<file path="src/rtl/traffic_pkg.sv">
// Shared definitions for the traffic sequencer: state codes, lamp codes,
// counter width and the state-to-lamp decode.
package traffic_pkg;

    localparam int CNT_W = 8;

    typedef enum logic [2:0] {
        AR2  = 3'd0,
        MG   = 3'd1,
        MY   = 3'd2,
        AR1  = 3'd3,
        SG   = 3'd4,
        SY   = 3'd5,
        WALK = 3'd6,
        EMRG = 3'd7
    } state_t;

    localparam logic [3:0] L_R  = 4'b1000;
    localparam logic [3:0] L_Y  = 4'b0100;
    localparam logic [3:0] L_G  = 4'b0010;
    localparam logic [3:0] L_RP = 4'b1001;

    typedef struct packed {
        logic [3:0] main_l;
        logic [3:0] side_l;
    } lights_t;

    function automatic lights_t decode_lights(input state_t s);
        lights_t l;
        l = '{main_l: L_R, side_l: L_R};
        case (s)
            MG:      l = '{main_l: L_G,  side_l: L_R};
            MY:      l = '{main_l: L_Y,  side_l: L_R};
            SG:      l = '{main_l: L_R,  side_l: L_G};
            SY:      l = '{main_l: L_R,  side_l: L_Y};
            WALK:    l = '{main_l: L_RP, side_l: L_RP};
            default: l = '{main_l: L_R,  side_l: L_R};
        endcase
        return l;
    endfunction

endpackage

</file>
<file path="src/rtl/phase_timer.sv">
// Loadable dwell down-counter; decrements only on tick, flags zero.
module phase_timer
    import traffic_pkg::*;
#(
    parameter logic [CNT_W-1:0] RST_VAL = '0
) (
    input  logic             clk,
    input  logic             rst_n,
    input  logic             tick,
    input  logic             load,
    input  logic [CNT_W-1:0] load_val,
    output logic             zero
);

    logic [CNT_W-1:0] count;

    always_ff @(posedge clk or negedge rst_n) begin
        if (!rst_n)
            count <= RST_VAL;
        else if (load)
            count <= load_val;
        else if (tick && (count != '0))
            count <= count - 1'b1;
    end

    assign zero = (count == '0);

endmodule

</file>
<file path="src/rtl/traffic_sequencer.sv">
// Two-road traffic light sequencer with pedestrian walk phase and
// emergency preemption; lamps are decoded from the registered state only.
module traffic_sequencer
    import traffic_pkg::*;
#(
    parameter int T_GREEN  = 8,
    parameter int T_YELLOW = 2,
    parameter int T_ALLRED = 1,
    parameter int T_WALK   = 4
) (
    input  logic       clk,
    input  logic       rst_n,
    input  logic       tick,
    input  logic       ped_req,
    input  logic       emerg,
    output logic [3:0] main_light,
    output logic [3:0] side_light,
    output logic       ped_ack,
    output logic [2:0] phase
);

    state_t           state, st_nxt;
    logic             zero, expire, load, walk_entry;
    logic [CNT_W-1:0] load_val;
    logic             ped_latch, emerg_pend;
    lights_t          lamps;

    function automatic logic [CNT_W-1:0] dwell_m1(input state_t s);
        case (s)
            MG, SG:  return CNT_W'(T_GREEN - 1);
            MY, SY:  return CNT_W'(T_YELLOW - 1);
            WALK:    return CNT_W'(T_WALK - 1);
            default: return CNT_W'(T_ALLRED - 1);
        endcase
    endfunction

    phase_timer #(
        .RST_VAL (CNT_W'(T_ALLRED - 1))
    ) u_timer (
        .clk      (clk),
        .rst_n    (rst_n),
        .tick     (tick),
        .load     (load),
        .load_val (load_val),
        .zero     (zero)
    );

    always_comb begin
        expire = tick & zero;
        st_nxt = state;
        case (state)
            MG:   if (emerg || expire) st_nxt = MY;
            SG:   if (emerg || expire) st_nxt = SY;
            // yellow always completes; a preempt seen during it redirects the exit
            MY:   if (expire) st_nxt = (emerg || emerg_pend) ? EMRG : AR1;
            SY:   if (expire) st_nxt = (emerg || emerg_pend) ? EMRG : AR2;
            AR1:  if (emerg) st_nxt = EMRG; else if (expire) st_nxt = SG;
            AR2:  if (emerg) st_nxt = EMRG;
                  else if (expire) st_nxt = ped_latch ? WALK : MG;
            WALK: if (emerg) st_nxt = EMRG; else if (expire) st_nxt = MG;
            EMRG: if (!emerg && expire) st_nxt = MG;
            default: st_nxt = AR2;
        endcase
        load       = (st_nxt != state) || ((state == EMRG) && emerg);
        load_val   = dwell_m1(st_nxt);
        walk_entry = (st_nxt == WALK) && (state != WALK);
    end

    always_ff @(posedge clk or negedge rst_n) begin
        if (!rst_n) begin
            state      <= AR2;
            ped_latch  <= 1'b0;
            emerg_pend <= 1'b0;
            ped_ack    <= 1'b0;
        end else begin
            state      <= st_nxt;
            ped_latch  <= walk_entry ? 1'b0 : (ped_latch | ped_req);
            emerg_pend <= ((st_nxt == MY) || (st_nxt == SY)) && (emerg_pend || emerg);
            ped_ack    <= walk_entry;
        end
    end

    assign lamps      = decode_lights(state);
    assign main_light = lamps.main_l;
    assign side_light = lamps.side_l;
    assign phase      = state;

endmodule

</file>
<file path="config.mk">
export PLATFORM = asap7
export DESIGN_NAME = traffic_sequencer
export DESIGN_NICKNAME = d
export VERILOG_FILES = /design/src/rtl/traffic_pkg.sv /design/src/rtl/phase_timer.sv /design/src/rtl/traffic_sequencer.sv
export SDC_FILE = /design/constraint.sdc
export NUM_CORES = 1
export LEC_CHECK = 0
export ABC_AREA = 1
export BUFFER_PORTS_ARGS = -buffer_cell BUFx2_ASAP7_75t_R
export CAP_MARGIN = 20
export CORE_MARGIN = 1
export CORE_UTILIZATION = 59
export CORNER = BC
export DETAILED_ROUTE_END_ITERATION = 12
export GPL_TIMING_DRIVEN = 0
export MAX_ROUTING_LAYER = M5
export PLACE_DENSITY = 0.85
export SLEW_MARGIN = 0
export SYNTH_ARGS = -nofsm -noshare
export SYNTH_HDL_FRONTEND = slang
export SYNTH_SLANG_ARGS = --single-unit
</file>
<file path="constraint.sdc">
# times in ps, capacitances in fF
create_clock -name clk -period 290 [get_ports clk]
set_input_delay 14.5 -clock clk [delete_from_list [all_inputs] [get_ports clk]]
set_output_delay 14.5 -clock clk [all_outputs]
set_load 2 [all_outputs]
</file>
==> results of run 1 <==
final timing paths:
check	start	endpoint	slack (ps)	cells after the start
setup / recovery	u_timer.count[0]$_DFFE_PN0P_	u_timer.count[7]$_DFFE_PN0P_	7	11
hold / removal	ped_req	ped_latch$_DFF_PN0_	5	4
setup reg to reg	u_timer.count[0]$_DFFE_PN0P_	u_timer.count[7]$_DFFE_PN0P_	7	11
hold reg to reg	ped_latch$_DFF_PN0_	ped_latch$_DFF_PN0_	40	1
max in group asynchronous	rst_n	phase[1]$_DFF_PN0_	269	3
min in group asynchronous	rst_n	u_timer.count[5]$_DFFE_PN0P_	6	3
sequential cells by signal, indices dropped and copies added, names as in the netlist:
name	cells
emerg_pend	1
u_timer.count	8
ped_ack	1
phase	3
ped_latch	1
metrics by stage:
step	std cells	utilization, %	hold slack [ps]	cell area, um2
4_1_cts	241	72.14	4.223	23.63
6_report	252	75.26	5.091	24.65
2_1_floorplan	176	-	-2.404	20.63
5_1_grt	252	75.26	4.508	24.65
3_3_place_gp	234	70.27	18.47	23.02
3_5_place_dp	234	70.27	19.47	23.02
worst max-delay path: stages (launching register included):
cell and delay (ps):
DFFASRHQNx1 56, NAND2x2 20, NOR2x2 18, NAND3x2 23, NOR2x1 17, OAI21x1 12
NOR2x1 10, AOI21x1 21, XOR2x2 38, INVx4 9, NOR2x2 17, AND3x2 25
layout make-up:
class,count,area share [%]
Tie cell,14,2.484
Tap cell,42,4.967
Buffer,6,3.134
Timing Repair Buffer,30,9.521
Sequential cell,14,21.53
Clock buffer,4,1.597
Inverter,27,5.855
Multi-Input combinational cell,115,50.92
layout by cell type (no fill, tap or decap):
cell type / count
NAND2x1: 19
TIEHIx1: 14
BUFx3: 11
INVx2: 1
NOR2x1: 20
OA211x2: 2
NAND2x2: 3
OA21x2: 5
AND3x2: 1
OAI21x1: 12
INVx4: 2
INVx5: 1
XOR2x2: 3
AND3x1: 8
BUFx2: 23
BUFx8: 1
AO21x1: 7
NOR2x2: 6
BUFx6f: 4
AOI211x1: 1
NAND3x1: 4
BUFx4f: 1
INVx1: 22
NOR3x1: 2
NAND3x2: 1
AOI21x1: 13
DFFASRHQNx1: 14
XNOR2x2: 2
INVx8: 1
AND2x2: 6
layer usage:
layer  GRT usage [%]  part of all wire [%]  vias to the layer above
M7                 -                     0                        -
M2             16.43                    36                      779
M3             16.17                    54                       58
M4             2.222                   6.3                       17
M6                 -                     0                        0
M1                 -                     -                      592
M5             2.017                   3.4                        0
what timing repair did:
item	CTS	global route
hold buffers	3	0
setup endpoints to repair	0	3
hold endpoints to repair	15	0
setup buffers	0	11
resized for setup	0	1
cell families (layout without fill, tap and decap cells):
group / Yosys count / in the layout / synth area share [%]
and+or+nand+nor: 70 / 70 / 36.12
AOI/OAI and AO/OA: 40 / 40 / 22.17
buffers and inverters: 33 / 67 / 11.05
DFF: 14 / 14 / 26.45
xor gates and xnor gates: 5 / 5 / 3.997
other: 1 / 14 / 0.2180
==> impl_summary.log, run 1 <==
INFO  metric outcome = completed
INFO  metric timing.fmax = 3.538 GHz
INFO  metric die-width = 7.831 um
INFO  metric setup-violations-final = 0
INFO  metric grt_pass1_vias = 1394
INFO  metric synth_common_cells = 22 x INVx1, 20 x NAND2x1, 20 x NOR2x1
INFO  metric m4RoutedLength = 22 um
INFO  metric place.port_buffers = 16
INFO  metric period_minus_slack = 282.6 ps
INFO  metric avgViaCountPerCell = 5.738
INFO  metric final_net_count = 216
INFO  metric synthCells = 163
INFO  metric synth-warning-count = 1
INFO  metric clkLatencyLatePin = 32 ps
INFO  metric drt.antenna.violating_nets = 0
INFO  metric synth_top_area_share = 26.45%
INFO  metric asyncSetResetFlopFracSynth = 100.0%
INFO  metric drt-initial-drc-count = 17
INFO  metric multi_input_comb_area = 12.55 um2
INFO  metric synthesis.area_per_instance = 0.1231 um2
INFO  metric post-synth-top-count-cell = INVx1
INFO  metric dpl.hpwl = 284.6 um
INFO  metric area.sequential = 5.307 um2
INFO  metric numCtsBuffers = 3
INFO  metric route.vias.total = 1446
INFO  metric route.detailed.drc = 0
INFO  metric h-tree-depth = 1
INFO  metric cp_data_arrival_time = 304 ps
INFO  metric ys_seq_area_share = 26.45%
INFO  metric floorplan.io_pins = 17
INFO  metric tightestPinTransition = 48.68 ps
INFO  metric cp_data_required_time = 311 ps
INFO  metric drv_slew = 0
INFO  metric worst_slack_at_placement = 6.574 ps
INFO  metric synthDominantAreaCellType = DFFASRHQNx1
INFO  metric dieHeight = 7.831 um
INFO  metric period_share = 97.47%
INFO  metric maximum_capacitance_violations = 0
INFO  metric nFillCells = 173
INFO  metric globalplace.congestion = 0.5073
INFO  metric tritoncts_num_sinks = 14
INFO  metric wl_per_cell = 1.385 um
INFO  metric critPathLaunchType = register
INFO  metric clk_pin_slew_worst_paths = 20 ps
INFO  metric report.final.hold_viol_count = 0
INFO  metric cts-root-buf = BUFx2
INFO  metric synthFlopType = DFFASRHQNx1
INFO  metric wl_m2 = 125 um
INFO  metric postRouteWirelength = 349 um
INFO  metric design.die.area = 61.32 um2
INFO  metric detailedRoute.firstPassIterationCount = 3
INFO  metric synthTopCellsByArea = DFFASRHQNx1 26%, NAND2x1 8.7%, NOR2x1 8.7%
INFO  metric worstSetupEndpointType = register
INFO  metric grt_pass1_wl = 587 um
INFO  metric rows = 21
INFO  metric cts_tree = built
INFO  metric core_region_area = 32.76 um2
INFO  metric crit_type = register to register
INFO  metric synth.distinct_cells = 28
INFO  metric areaGrowthSynthToFinish = 22.89%
INFO  metric start_util = 61.24%
INFO  metric track_usage = 9.908%
INFO  metric clk_path_buf_depth = 2
INFO  metric worstPathMaxFanout = 8
INFO  metric pin_count_of_the_biggest_net_entering_global_routing = 15
INFO  metric wl_m3 = 188 um
INFO  metric ys_seq_elements = 14
INFO  metric syn-cell-area = 20.06 um2
INFO  metric grt_overflow_total = 0
INFO  metric total_neg_setup_slack = 0 ps
INFO  metric drive_above_1_share = 35.24%
INFO  metric antenna-diode-count = 0
INFO  metric final.setup_skew = 3.223 ps
INFO  metric max_slew_margin_vs_limit = 84.79%
INFO  metric setup_slack = 7.351 ps
INFO  metric min-delay-path-class = input pin to register
Power of run 1 is left out: the tool's default activity adds up to more than one toggle a clock period on the data nets, which glitch-free logic cannot reach.
==> inputs of run 2 (changes only) <==
--- a/config.mk
+++ b/config.mk
@@ -8,7 +8,7 @@
 export ABC_AREA = 1
 export BUFFER_PORTS_ARGS = -buffer_cell BUFx2_ASAP7_75t_R
 export CAP_MARGIN = 20
-export CORE_MARGIN = 1
+export CORE_MARGIN = 2
 export CORE_UTILIZATION = 59
 export CORNER = BC
 export DETAILED_ROUTE_END_ITERATION = 12
==> run 2 against run 1 <==
  * Global-route usage down 3.9 points
  * Count of clock-buffer cells in the layout unchanged
  * Flip-flop and latch count unchanged
  * Clock skew down 0.69 ps
  * Cell count down 1.6%
  * Critical path depth unchanged
  * Die area up 58%
  * Setup slack better by 4.1 ps
  * First-iteration DRC count up 65%
  * Critical endpoint unchanged
  * Highest routed layer unchanged
==> impl_summary.log, run 2 (synthesized netlist as in run 1, its figures left out) <==
INFO  metric outcome = completed
INFO  metric timing.critical_path.buf_inv = 1
INFO  metric pin_count_of_the_biggest_net_entering_global_routing = 15
INFO  metric clk_pin_slew_worst_paths = 19 ps
INFO  metric drt.antenna.violating_nets = 0
INFO  metric dpl.hpwl = 297.9 um
INFO  metric route.detailed.drc = 0
INFO  metric setup_slack = 11.47 ps
INFO  metric setup_repair_after_global_routing_missed_its_margin = false
INFO  metric areaGrowthSynthToFinish = 20.86%
INFO  metric tightestPinTransition = 44.96 ps
INFO  metric avgViaCountPerCell = 5.746
INFO  metric setup-violations-final = 0
INFO  metric report.final.hold_viol_count = 0
INFO  metric h-tree-depth = 1
INFO  metric cts-root-buf = BUFx2
INFO  metric hold_start = ped_req
INFO  metric min-delay-path-class = input pin to register
INFO  metric start_util = 61.24%
INFO  metric period_share = 96.05%
INFO  metric worst_slack_at_placement = 5.433 ps
INFO  metric cp_data_arrival_time = 300 ps
INFO  metric grt_pass1_vias = 1348
INFO  metric setup.reg_to_reg.worst_slack = 11 ps
INFO  metric critPathLaunchType = register
INFO  metric detailedRoute.firstPassIterationCount = 2
INFO  metric largest_reg_flops = 8
INFO  metric numCtsBuffers = 3
INFO  metric path_delay_family = simple AND/OR/NAND/NOR gates
INFO  metric clkLatencyLatePin = 32 ps
INFO  metric route.vias.total = 1425
INFO  metric nFillCells = 183
INFO  metric drv_slew = 0
INFO  metric final.setup_skew = 2.529 ps
INFO  metric setup.worst_path.start = u_timer.count[1]$_DFFE_PN0P_
INFO  metric crit_chain = NAND2x2 -> NOR2x2 -> NAND3x2 -> NOR2x1 -> OAI21x1 -> NOR2x1 -> AOI21x1 -> XOR2x2 -> INVx4 -> NOR2x2 -> AND3x2
INFO  metric timing.critical_path.slowest_stage_cell = DFFASRHQNx1
INFO  metric reg2reg_depth = 11
INFO  metric grt_pass1_wl = 599 um
INFO  metric globalplace.congestion = 0.5179
INFO  metric dieHeight = 9.831 um
INFO  metric drive_above_1_share = 33.50%
INFO  metric rows = 21
INFO  metric r2r_endpoint = u_timer.count[7]$_DFFE_PN0P_
INFO  metric track_usage = 6.026%
INFO  metric place.port_buffers = 16
INFO  metric cts_tree = built
INFO  metric timing.critical_path.depth = 11
INFO  metric worstPathMaxFanout = 8
INFO  metric worstSetupEndpointType = register
INFO  metric drt-initial-drc-count = 28
INFO  metric grt_overflow_total = 0
INFO  metric timing.fmax = 3.590 GHz
INFO  metric core_region_area = 32.76 um2
INFO  metric floorplan.io_pins = 17
INFO  metric design.die.area = 96.65 um2
INFO  metric critical_path_s_largest_stage_delay = 55 ps
INFO  metric max_slew_margin_vs_limit = 85.95%
INFO  metric post_cts.resized_instances = 0
INFO  metric tritoncts_num_sinks = 14
INFO  metric postRouteWirelength = 357 um
INFO  metric worstReg2RegStart = u_timer.count[1]$_DFFE_PN0P_
INFO  metric maximum_capacitance_violations = 0
INFO  metric total_neg_setup_slack = 0 ps
INFO  metric final_net_count = 212
INFO  metric layout_common_cells = 23 x BUFx2, 22 x INVx1, 20 x NAND2x1, 20 x NOR2x1
INFO  metric final_common_cell = BUFx2
INFO  metric clk_path_buf_depth = 2
INFO  metric antenna-diode-count = 0
INFO  metric die-width = 9.831 um
INFO  metric crit_type = register to register
INFO  metric critPathCapture = u_timer.count[7]$_DFFE_PN0P_
INFO  metric period_minus_slack = 278.5 ps
INFO  metric registers.top_by_ff_count = u_timer.count
INFO  metric cp_data_required_time = 311 ps
INFO  metric wl_per_cell = 1.440 um
run 2: cell count changes in the layout (fill, tap and decap cells not counted):
cell	before	now
NAND2x2	3	2
BUFx3	11	7
NAND2x1	19	20
run 2: what timing repair did:
item	4_1_cts	5_1_grt
setup buffers	0	7
hold endpoints to repair	15	0
hold buffers	3	0
endpoints found under the setup margin	0	7
run 2: metal layers:
layer	GRT usage [%]	wire length, um
M7	-	0
M5	1.343	11
M4	1.114	24
M2	9.453	125
M6	-	0
M3	10.32	197
run 2: final cells by class:
class	count	area, um2	share of cell area [%]
well taps	42	1.225	5.051
tie cells	14	0.6124	2.526
inverters	27	1.443	5.953
plain buffers	6	0.7727	3.187
flip-flops and latches	14	5.307	21.89
repair buffers	26	1.997	8.238
multi-input cells	115	12.50	51.53
clock buffers	4	0.3937	1.624
run 2: through the flow:
| step | utilization, % | instances | hold WS [ps] | area [um2] |
|---|---|---|---|---|
| after floorplan | - | 176 | -2.404 | 20.63 |
| after global placement | 70.27 | 234 | 18.50 | 23.02 |
| after detailed placement | 70.27 | 234 | 19.18 | 23.02 |
| after CTS | 72.14 | 241 | 4.218 | 23.63 |
| after global routing | 74.01 | 248 | 4.404 | 24.25 |
| final | 74.01 | 248 | 4.554 | 24.25 |
run 2: worst reg2reg max path: cells and delay by family (launching register included):
family | cells | stage delay [ps]
AND/OR/NAND/NOR | 7 | 133
flip-flops | 1 | 55
XOR/XNOR | 1 | 38
AO/OA/AOI/OAI | 2 | 33
buffers and inverters | 1 | 9
run 2: worst min path at each step:
stage / endpoint / slack (ps) / depth (start not counted)
global placement: u_timer.count[7]$_DFFE_PN0P_ / 18 / 1
finish: ped_latch$_DFF_PN0_ / 5 / 4
global route: ped_latch$_DFF_PN0_ / 4 / 4
CTS: ped_latch$_DFF_PN0_ / 4 / 4
floorplan: emerg_pend$_DFF_PN0_ / -2 / 0
detailed placement: u_timer.count[6]$_DFFE_PN0P_ / 19 / 1
Power of run 2 is left out for the same reason.
